--- src/rtl/uart_tx_framer.sv ---
// UART transmit framer: start bit, LSB-first data, optional parity, one stop bit.
// Every bit lasts PRESCALE clocks; tx_out and busy come straight from flops.
module uart_tx_framer #(
    parameter int DATA_WIDTH = 8,
    parameter int PRESCALE   = 8
) (
    input  logic                  clk,
    input  logic                  rst,
    input  logic [DATA_WIDTH-1:0] p_data,
    input  logic                  data_valid,
    input  logic                  par_en,
    input  logic                  par_typ,
    output logic                  tx_out,
    output logic                  busy
);

    localparam int CW = (PRESCALE > 1) ? $clog2(PRESCALE) : 1;
    localparam int IW = (DATA_WIDTH > 1) ? $clog2(DATA_WIDTH) : 1;
    localparam logic [CW-1:0] CNT_MAX = CW'(PRESCALE - 1);
    localparam logic [IW-1:0] IDX_MAX = IW'(DATA_WIDTH - 1);

    typedef enum logic [2:0] {
        IDLE,
        START,
        DATA,
        PARITY,
        STOP
    } state_t;

    state_t                state_q, state_d;
    logic [CW-1:0]         cnt_q, cnt_d;
    logic [IW-1:0]         idx_q, idx_d;
    logic [DATA_WIDTH-1:0] data_q, data_d;
    logic                  pe_q, pe_d;
    logic                  pt_q, pt_d;
    logic                  tx_q, tx_d;
    logic                  busy_q, busy_d;
    logic                  wrap;

    always_ff @(posedge clk or posedge rst) begin
        if (rst) begin
            state_q <= IDLE;
            cnt_q   <= '0;
            idx_q   <= '0;
            data_q  <= '0;
            pe_q    <= 1'b0;
            pt_q    <= 1'b0;
            tx_q    <= 1'b1;
            busy_q  <= 1'b0;
        end else begin
            state_q <= state_d;
            cnt_q   <= cnt_d;
            idx_q   <= idx_d;
            data_q  <= data_d;
            pe_q    <= pe_d;
            pt_q    <= pt_d;
            tx_q    <= tx_d;
            busy_q  <= busy_d;
        end
    end

    always_comb begin
        state_d = state_q;
        cnt_d   = cnt_q;
        idx_d   = idx_q;
        data_d  = data_q;
        pe_d    = pe_q;
        pt_d    = pt_q;
        tx_d    = 1'b1;
        busy_d  = 1'b0;
        wrap    = (cnt_q == CNT_MAX);

        if (state_q == IDLE) begin
            cnt_d = '0;
        end else begin
            cnt_d = wrap ? '0 : cnt_q + 1'b1;
        end

        unique case (state_q)
            IDLE: begin
                if (data_valid) begin
                    state_d = START;
                    data_d  = p_data;
                    pe_d    = par_en;
                    pt_d    = par_typ;
                end
            end
            START: begin
                if (wrap) begin
                    state_d = DATA;
                    idx_d   = '0;
                end
            end
            DATA: begin
                if (wrap) begin
                    if (idx_q == IDX_MAX) begin
                        idx_d   = '0;
                        state_d = pe_q ? PARITY : STOP;
                    end else begin
                        idx_d = idx_q + 1'b1;
                    end
                end
            end
            PARITY: begin
                if (wrap) state_d = STOP;
            end
            STOP: begin
                if (wrap) state_d = IDLE;
            end
            default: begin
                state_d = IDLE;
                cnt_d   = '0;
                idx_d   = '0;
            end
        endcase

        // Output flops load the level of the bit being entered, so the
        // line changes on the same edge as the state.
        unique case (state_d)
            START:   tx_d = 1'b0;
            DATA:    tx_d = data_d[idx_d];
            PARITY:  tx_d = (^data_d) ^ pt_d;
            default: tx_d = 1'b1;
        endcase
        busy_d = (state_d != IDLE);
    end

    assign tx_out = tx_q;
    assign busy   = busy_q;

endmodule

--- config.mk ---
export PLATFORM = ihp-sg13g2
export DESIGN_NAME = uart_tx_framer
export DESIGN_NICKNAME = d
export VERILOG_FILES = /design/src/rtl/uart_tx_framer.sv
export SDC_FILE = /design/constraint.sdc
export NUM_CORES = 1
export LEC_CHECK = 0
export BUFFER_PORTS_ARGS = -buffer_cell sg13g2_buf_2
export CAP_MARGIN = 40
export CELL_PAD_IN_SITES_DETAIL_PLACEMENT = 1
export CELL_PAD_IN_SITES_GLOBAL_PLACEMENT = 1
export CORE_ASPECT_RATIO = 0.9
export CORE_MARGIN = 25
export CORE_UTILIZATION = 48
export CTS_CLUSTER_DIAMETER = 30
export CTS_CLUSTER_SIZE = 8
export DETAILED_ROUTE_END_ITERATION = 7
export MAX_ROUTING_LAYER = Metal4
export PLACE_DENSITY = 0.83
export REMOVE_ABC_BUFFERS = 1
export SETUP_SLACK_MARGIN = 0.3
export SLEW_MARGIN = 0
export SYNTH_ARGS = -nofsm -noshare
export SYNTH_HDL_FRONTEND = slang
export SYNTH_SLANG_ARGS = --single-unit
--- constraint.sdc ---
create_clock -name clk -period 2 [get_ports clk]
set_clock_uncertainty 0.05 [all_clocks]
set_input_delay 0.1 -clock clk [delete_from_list [all_inputs] [get_ports clk]]
set_output_delay 0.1 -clock clk [all_outputs]
set_load 0.03 [all_outputs]
; Word-level counts from Yosys, hierarchy flattened
; Index checks and enable logic that the tools add are counted.
[word_totals]
register_bits = 21
inputBits = 13
out_inout_bits = 2
elab_cells = 49
[classes]
add_sub_neg = 2
n_lt_le_gt_ge = 1
n_eq_ne = 9
n_mux = 22
bitwise = 1
n_reduce_logical = 6
[op_table]
columns = op, n
row1 = 3-bit two-way mux, 13
row2 = 8-bit two-way mux, 2
row3 = 3-bit case mux with 5 select lines, 1
row4 = "3-bit by 2-bit == test with 1-bit output, second input constant", 4
row5 = "3-bit == test, second input constant", 3
row6 = 3-bit case mux with 3 select lines, 1
row7 = 8-bit parity, 1
row8 = "3-bit by 1-bit adder with 3-bit output, second input constant", 2
row9 = "3-bit by 1-bit == test with 1-bit output, second input constant", 2
row10 = 5-bit OR reduction, 1
row11 = "3-bit by 4-bit less-than comparator with 1-bit output, second input constant", 1
row12 = 1-bit binary-select mux with 3-bit select, 1
row13 = 3-bit zero test, 1
row14 = 1-bit two-way mux, 3
row15 = 1-bit case mux with 3 select lines, 1
row16 = 3-bit nonzero test, 1
row17 = 3-bit OR reduction, 1
row18 = 2-bit AND reduction, 1
row19 = 1-bit bitwise XOR, 1

; Longest topological paths before layout
; Gate-level depths: netlist of the first run.
[logic_depth]
depth_word = 7
mapped_depth = 9

; Least setup slack after synthesis of the first run
; No wires, ideal clock.
[synth_path]
kind = reg-to-reg
start = register cnt_q[0]
end = register tx_q (netlist: tx_out)
setup_ps = 128
t_arrival_ps = 1254
required_time_ps = 1822
setup_slack_ps = 569
path_stages_with_launch = 9
path_buffers = 1
period_less_slack_ps = 1431
path_cell_list = dfrbpq_1 -> nand3_1 -> buf_4 -> a21o_1 -> a221oi_1 -> mux2_2 -> nand2b_2 -> nand4_1 -> o21ai_1
[synth_via]
elab_chain_len = 6
elab_cells_between_ends = 15
cone_classes = eq/ne: 4 / mux: 11
[synth_lines]
columns = item, line
row1 = start: declaration, 31  ; logic [CW-1:0] cnt_q, cnt_d;
row2 = start signal: assignment, 52  ; cnt_q <= cnt_d;
row3 = 3-bit == test (*), 71  ; wrap = (cnt_q == CNT_MAX);
row4 = "3-bit two-way mux, on equally long branches", "89, 95"
row5 = 3-bit case mux with 3 select lines, 79  ; unique case (state_q)
row6 = 1-bit binary-select mux with 3-bit select, 121  ; DATA: tx_d = data_d[idx_d];
row7 = 1-bit two-way mux (implied by the code), 121
row8 = 1-bit case mux with 3 select lines (*), 119  ; unique case (state_d)
row9 = end signal: assignment, 57  ; tx_q <= tx_d;
row10 = end: declaration, 36  ; logic tx_q, tx_d;
; Every way passes the cells marked *; elsewhere a longest branch is shown, timed or not. The select of a mux whose other input is x is not followed.
; A chain may end at the register's enable or synchronous reset.

; Final worst setup path of the first run
; Ends and elaborated chain as after synthesis.

==> flow_summary.ini, run 1 <==
[outcome]
run_status = completed

[worst_setup_path]
path_max_fanout = 5
crit_path_top_delay_cell = dfrbpq_1
worstSetupStartpoint = cnt_q[0]
max_stage_delay_ps = 230
cp-start-kind = register
r2r_cells = 9
endpoint = tx_out
rr_startpoint = cnt_q[0]
worstSetupPathType = register to register
cp.arrival_ps = 1580
reg2reg_to = tx_out
path_cells = nand3_1 -> buf_2 -> nor2_1 -> a221oi_1 -> buf_2 -> mux2_2 -> nand2b_2 -> nand4_1 -> o21ai_1
cp_common_cell = buf_2
path_depth = 9
rrSetupSlack_ps = 430
end_kind = register
cp.required_ps = 2010
crit_family = simple AND/OR/NAND/NOR gates
worst-path-buf-inv = 2

[floorplanning]
die_y_um = 116.3
rows = 17
tap_cells = 0
core_area_um2 = 4688
die-width_um = 123.7
initial_core_util_pct = 50.00
die_area_um2 = 14380
pin_count = 15

[route]
drc = 0
wl_per_cell_um = 27.13
ant_nets = 0
drtPass1Iterations = 4
viasPerCell = 6.497
routed.top_layer = Metal4
drt-total-wl_mm = 4.260
metal3_length_mm = 1.849
drt_iter0_markers = 71
wl_metal4_um = 180
num_vias = 1020
metal2Wirelength_mm = 2.230

[timing]
postLayoutSetupSlackWorst_ps = 432.2
drv_fanout = 0
finalSetupTns_ps = 0
min_period_ps = 1568
setup_viol = 0
tightest_slew_ps = 249.5
slew_violations = 0
post-route-period-util_pct = 78.39
hold_violations = 0
slew_headroom_pct = 90.05
rsz0062_at_grt = false
max_freq_mhz = 637.8

[synth]
synth-seq-cells = 21
ys_types = 29
yosys.area_share.xor_xnor_pct = 10.53
synth-simple-area-share_pct = 16.49
synth_cells = 126
yosysWarningCount = 1
synth-compound-area-share_pct = 8.047
synth_area_per_cell_um2 = 18.60
synth_mux_area_share_pct = 11.69
synth_area_um2 = 2344
synth_comb_area_leader = simple AND/OR/NAND/NOR gates
ys_seq_area_share_pct = 43.89

[grt]
grt_pass1_vias = 1083
overflow = 0
grtUsageTotal_pct = 5.832
grt_pass1_wl_mm = 6.724
antenna_found_initial = 0
grt_max_degree = 9

[clocking]
cts_tree = built
clockBufferDepth = 2
htree_levels = 2
clockRootBuffer = buf_4
clkTransAtPathRegs_ps = 50
ctsResizeCount = 0
cts_sinks = 21
cts_made_buffers = 5
clk_latency_ps = 200

[run]
maxCapViolCount = 0

[finish]
mostFrequentLayoutCells = dfrbpq_1, buf_2, mux2_1, xnor2_1, buf_1
drive_gt1_share_pct = 15.92
syn2layout_area_growth_pct = 6.656
diodes = 0
stdcell_area_um2 = 2500
fillers = 323
final_common_cell = dfrbpq_1
nets = 169

[placement]
io_buffer_count = 14
placed_area_um2 = 2350
pre_cts_slack_ps = 247.4
hpwl_mm = 3.218
place_congestion = 0.5871

[worst_hold_path]
min_path_type = input pin to register
min_path_cells = 2

[pwr]
power_frac_comb_pct = 3.1
p_total_uw = 771.3
p_leak_uw = 0.1322
intPower_uw = 658.4
clkPwrFrac_pct = 25.6
p_sw_share_pct = 14.63
ir_worst_vdd_mv = 2.448
cellPowerDensity_nw_per_um2 = 308.5
seqPwrFrac_pct = 71.3
net-switching-power_uw = 112.8
==> per-layer routing <==
layer,vias up,global-route usage (%)
Metal1,513,-
Metal2,473,10.23
Metal3,34,6.844
Metal4,0,0.1263
Metal5,-,-
==> timing repair <==
action                                 4_1_cts  5_1_grt
setup buffers                                2        6
pin swaps                                    1        2
setup endpoints to repair                    1        1
gates cloned                                 0        0
hold buffers                                 0        0
endpoints found under the hold margin        0        0
==> power by group through the flow <==
stage                     Sequential (uW)  Clock, uW  Combinational (uW)
final                                 550        197                24.1
after global routing                  549        222                27.1
after global placement                556          0                23.7
after CTS                             549        205                24.5
after detailed placement              556          0                24.6
after floorplan                       556          0                11.9
==> stage by stage <==
step	utilization (%)	instances	hold slack, ps
2_1_floorplan	-	119	181.3
4_1_cts	52.36	151	39.17
3_5_place_dp	50.12	141	244.5
3_3_place_gp	50.12	141	233.1
5_1_grt	53.33	157	30.91
6_report	53.33	157	45.70
==> worst register-to-register path: stages (launching register included) <==
cell	delay, ps
dfrbpq_1	230
nand3_1	180
buf_2	150
nor2_1	140
a221oi_1	130
buf_2	130
mux2_2	160
nand2b_2	30
nand4_1	120
o21ai_1	120
==> how the worst min path moves through the flow <==
stage,endpoint,start
finish,pe_q,par_en
floorplan,pe_q,par_en
global route,pe_q,par_en
global placement,cnt_q[0],cnt_q[0]
CTS,pe_q,par_en
detailed placement,pe_q,par_en
==> registers in the layout, summed over array words and instances (netlist names) <==
| register | cells |
|---|---|
| busy | 1 |
| cnt_q | 3 |
| data_q | 8 |
| idx_q | 3 |
| pe_q | 1 |
| pt_q | 1 |
| state_q | 3 |
| tx_out | 1 |
==> cells in the mapped netlist <==
master    number  share of area, %
dfrbpq_1      21                44
mux2_1        14                11
xnor2_1       14               8.7
o21ai_1        9               3.5
inv_1          7               1.6
nor3_1         6               2.3
a21oi_1        5               1.9
nand2_1        5               1.5
nand3b_1       5               2.7
nor2_1         4               1.2
buf_4          3               1.9
nand2b_1       3               1.2
nand3_1        3               1.2
nand4_1        3               1.4
nor2b_1        3               1.2
xor2_1         3               1.9
a21o_1         2               1.1
a22oi_1        2              0.93
and2_1         2              0.77
buf_16         2               3.9
buf_8          2               2.0
a221oi_1       1              0.62
and3_1         1              0.54
mux2_2         1              0.85
nand2b_2       1              0.62
nor2_2         1              0.46
nor4_1         1              0.46
or2_1          1              0.39
or3_1          1              0.54
==> cells by family (layout without fill, tap and decap cells) <==
| kind of cell | after synthesis | count (layout) |
|---|---|---|
| AO/OA/AOI/OAI | 19 | 19 |
| XOR/XNOR | 17 | 17 |
| buffers and inverters | 14 | 45 |
| flip-flops | 21 | 21 |
| multiplexers | 15 | 15 |
| AND/OR/NAND/NOR | 40 | 40 |
==> area by class of cell <==
class	count	area (um^2)	area share, %
Timing Repair Buffer	30	248.6	9.942
Sequential cell	21	1029	41.15
Inverter	7	38.10	1.524
Clock inverter	3	16.33	0.6531
Clock buffer	5	72.58	2.903
Multi-Input combinational cell	91	1096	43.83
Power figures use the tool's default switching activity.
==> inputs of run 2 (changes only) <==
clock period = 1.56 ns   (was 2 ns; I/O delays follow)
==> run 2 against run 1 <==
Clock-buffer cell count did not move. Register-to-register slack got worse by 190 ps. Worst setup slack got worse by 190 ps. Cell area rose by 4.0%.
==> flow_summary.ini, run 2 (synthesized netlist as in run 1, its figures left out) <==
[grt]
overflow = 0
grt_max_degree = 9
antenna_found_initial = 0
grt_pass1_vias = 1090
grt_pass1_wl_mm = 6.861
grtUsageTotal_pct = 5.851

[worst_hold_path]
min_path_type = input pin to register

[pwr]
p_total_uw = 977.0
cellPowerDensity_nw_per_um2 = 375.8
p_leak_uw = 0.1254
ir_worst_vdd_mv = 2.572

[floorplanning]
core_area_um2 = 4688
die_y_um = 116.3
die-width_um = 123.7
tap_cells = 0
pin_count = 15
die_area_um2 = 14380
rows = 17
initial_core_util_pct = 50.00

[timing]
setup_viol = 0
rsz0062_at_grt = true
max_freq_mhz = 756.5
finalSetupTns_ps = 0
slew_violations = 0
hold_violations = 0
slew_headroom_pct = 89.95
drv_fanout = 0
min_period_ps = 1322
tightest_slew_ps = 252.0
post-route-period-util_pct = 84.74

[worst_setup_path]
path_max_fanout = 5
worstSetupPathType = register to register
cp.required_ps = 1570
cp.arrival_ps = 1330
end_kind = register
cp-start-kind = register

[route]
ant_nets = 0
viasPerCell = 6.232
num_vias = 1022
drt-total-wl_mm = 4.201
drt_iter0_markers = 82
drtPass1Iterations = 4
wl_per_cell_um = 25.62
drc = 0

[finish]
syn2layout_area_growth_pct = 10.91
largest_register_ffs = 8
drive_gt1_share_pct = 21.95
multi_input_area_um2 = 1101
seq_area_um2 = 1038
final_common_cell = buf_2
regMostFlops = data_q
fillers = 325
nets = 176
mostFrequentLayoutCells = buf_2, dfrbpq_1, buf_1, mux2_1, xnor2_1
diodes = 0
fin_util_pct = 55.46

[placement]
hpwl_mm = 3.313
io_buffer_count = 14
place_congestion = 0.5859

[clocking]
htree_levels = 2
clk_latency_ps = 190
clkTransAtPathRegs_ps = 40
clockBufferDepth = 2
cts_made_buffers = 5
ctsHoldBuffers = 0
cts_sinks = 21
cts_tree = built
clockRootBuffer = buf_4

[outcome]
run_status = completed

[run]
maxCapViolCount = 0
==> run 2: layout make-up <==
type	instances	area share (%)
Sequential cell	21	39.92
Timing Repair Buffer	37	12.84
Inverter	7	1.465
Clock buffer	5	2.791
Multi-Input combinational cell	91	42.36
Clock inverter	3	0.6281
==> run 2: path summary, 6_finish.rpt <==
kind	depth (start not counted)	end	slack, ps	from
min	2	pe_q	30	par_en
min in group asynchronous	2	pe_q	160	rst
max	8	tx_out	240	cnt_q[0]
max in group asynchronous	3	data_q[0]	1010	rst
min reg2reg	1	pt_q	290	pt_q
max reg2reg	8	tx_out	240	cnt_q[0]
==> run 2: critical path: stages (launching register included) <==
cell      delay, ps
dfrbpq_2        190
nand3_1         120
a21o_1          140
a221oi_1        140
buf_2           140
mux2_2          190
nand2b_2         30
nand4_1         100
o21ai_1         100
==> run 2: report_power, final <==
part           total, uW  switching, uW  internal [uW]
registers            707              0            707
logic               32.2           16.8           15.3
clock network        238            114            124
==> run 2: per-stage QoR <==
| step | cells | instance area (um^2) | setup WS (ps) | hold WS, ps |
|---|---|---|---|---|
| after floorplan | 119 | 2163 | 2.200 | 159.3 |
| after global placement | 146 | 2386 | 130.5 | 221.6 |
| after detailed placement | 146 | 2386 | 118.2 | 223.0 |
| after CTS | 163 | 2576 | 230.6 | 24.07 |
| after global routing | 164 | 2600 | 90.51 | 17.15 |
| final | 164 | 2600 | 238.1 | 29.37 |
==> run 2: metal layers <==
| layer | GRT usage [%] | vias to the layer above | wire length (um) |
|---|---|---|---|
| Metal5 | - | - | 0 |
| Metal4 | 0.03157 | 0 | 99 |
| Metal3 | 6.454 | 23 | 1769 |
| Metal2 | 10.89 | 469 | 2332 |
| Metal1 | - | 530 | - |
==> run 2: repair_timing <==
action	in CTS	in global routing
setup buffers	9	1
setup endpoints to repair	1	2
resized for setup	10	5
pin swaps	3	4
==> inputs of run 3 (changes only) <==
CORE_UTILIZATION = 43   (was 48)
PLACE_DENSITY = 0.79   (was 0.83)
clock period = 1.2 ns   (was 1.56 ns; I/O delays follow)
==> run 3 against run 2 <==
Register-to-register slack got worse by 510 ps. Cell count rose by 25%. The flow now finishes with violations (negative setup slack). Flip-flop and latch count did not move. Sequential share of layout area fell by 6.8 points. Non-clock buffer count rose by 41. Global-route usage rose by 1.7 points. Combinational power rose by 45%. Cell area rose by 20%. Routed wire length rose by 53%. Fmax fell by 10%. Core utilization rose by 4.1 points.
==> flow_summary.ini, run 3 (synthesized netlist as in run 1, its figures left out) <==
[timing]
drv_fanout = 0
hold_violations = 0
max_freq_mhz = 681.2
slew_headroom_pct = 88.05
finalSetupTns_ps = -340.9
post-route-period-util_pct = 122.3
slew_violations = 0
setup_viol = 3
postLayoutSetupSlackWorst_ps = -268.0
rsz0062_at_grt = true
tightest_slew_ps = 299.5
min_period_ps = 1468

[worst_setup_path]
worstSetupPathType = register to register
rrSetupSlack_ps = -270
endpoint = tx_out
cp-start-kind = register
reg2reg_to = tx_out
cp.arrival_ps = 1480
cp.required_ps = 1210
rr_startpoint = state_q[0]
worstSetupStartpoint = state_q[0]
end_kind = register
path_max_fanout = 4
r2r_cells = 9

[pwr]
cellPowerDensity_nw_per_um2 = 416.3
p_leak_uw = 0.1309
ir_worst_vdd_mv = 3.319
p_total_uw = 1304

[route]
viasPerCell = 6.424
ant_nets = 0
routed.top_layer = Metal4
drt-total-wl_mm = 6.439
wl_per_cell_um = 31.41
drt_iter0_markers = 79
drtPass1Iterations = 4
num_vias = 1317
metal3_length_mm = 2.587
drc = 0
wl_metal4_um = 447
metal2Wirelength_mm = 3.404

[finish]
largest_register_ffs = 8
fillers = 351
regMostFlops = data_q
stdcell_area_um2 = 3132
diodes = 0
drive_gt1_share_pct = 31.71
final_common_cell = buf_1
mostFrequentLayoutCells = buf_1, buf_2, dfrbpq_1, mux2_1, xnor2_1
syn2layout_area_growth_pct = 33.59
nets = 217

[placement]
placed_area_um2 = 2575
pre_cts_slack_ps = -160.7
hpwl_mm = 3.914
io_buffer_count = 14
place_congestion = 0.5783

[floorplanning]
core_area_um2 = 5258
tap_cells = 0
initial_core_util_pct = 44.58
pin_count = 15
die_y_um = 120.0
rows = 18
die-width_um = 127.8
die_area_um2 = 15350

[outcome]
run_status = complete, but fails checks
violations = negative setup slack

[clocking]
htree_levels = 2
ctsHoldBuffers = 0
cts_tree = built
clk_latency_ps = 190
cts_sinks = 21
clockRootBuffer = buf_4
cts_made_buffers = 5
clockBufferDepth = 2
clkTransAtPathRegs_ps = 40

[grt]
grt_max_degree = 9
grtUsageTotal_pct = 7.580
grt_pass1_vias = 1291
overflow = 0
grt_pass1_wl_mm = 9.100
antenna_found_initial = 0

[run]
maxCapViolCount = 0

[worst_hold_path]
min_path_type = input pin to register
hp-start = par_en
==> run 3: cell count changes in the layout (fill, tap and decap cells not counted), sizes merged <==
cell / previous run / this run
buf: 42 / 83
==> run 3: worst min path at each step <==
stage,to,cells after the start
floorplan,pe_q,1
global placement,pe_q,2
detailed placement,pe_q,2
CTS,pe_q,2
global route,pe_q,2
finish,pe_q,2
==> run 3: critical path, stage by stage, from the launching register on <==
cell and delay (ps):
dfrbpq_2 210, nand3b_1 110, a21o_1 130, a221oi_1 160
buf_2 140, buf_1 90, mux2_1 170, nand3b_1 60
nand3b_1 100, o21ai_1 110
==> run 3: stage by stage <==
step / utilization [%] / hold WS (ps) / cells
6_report: 59.56 / 8.547 / 205
5_1_grt: 59.56 / -6.528 / 205
4_1_cts: 55.76 / 7.264 / 192
3_5_place_dp: 48.96 / 205.7 / 170
3_3_place_gp: 48.96 / 203.7 / 170
2_1_floorplan: - / 141.3 / 119
==> run 3: cell type report <==
| type | count | area (um^2) | share of cell area, % |
|---|---|---|---|
| clock inverters | 3 | 16.33 | 0.5214 |
| multi-input cells | 91 | 1149 | 36.67 |
| clock buffers | 5 | 72.58 | 2.318 |
| repair buffers | 78 | 812.9 | 25.96 |
| inverters | 7 | 43.55 | 1.391 |
| flip-flops and latches | 21 | 1038 | 33.14 |
==> run 3: report_power, final <==
| part | internal [uW] | switching (uW) |
|---|---|---|
| logic | 20.4 | 26.2 |
| clock network | 161 | 179 |
| registers | 917 | 0 |
| total | 1100 | 205 |
==> run 3: routing by layer <==
metal / track usage (%) / vias to the layer above
Metal5: - / -
Metal4: 0.1537 / 0
Metal3: 7.823 / 70
Metal2: 14.69 / 642
Metal1: - / 605
==> run 3: repair_timing <==
action                                  4_1_cts  5_1_grt
setup buffers                                14       13
gates resized for setup                      35       15
pin swaps                                    14       12
endpoints found under the setup margin       19       21
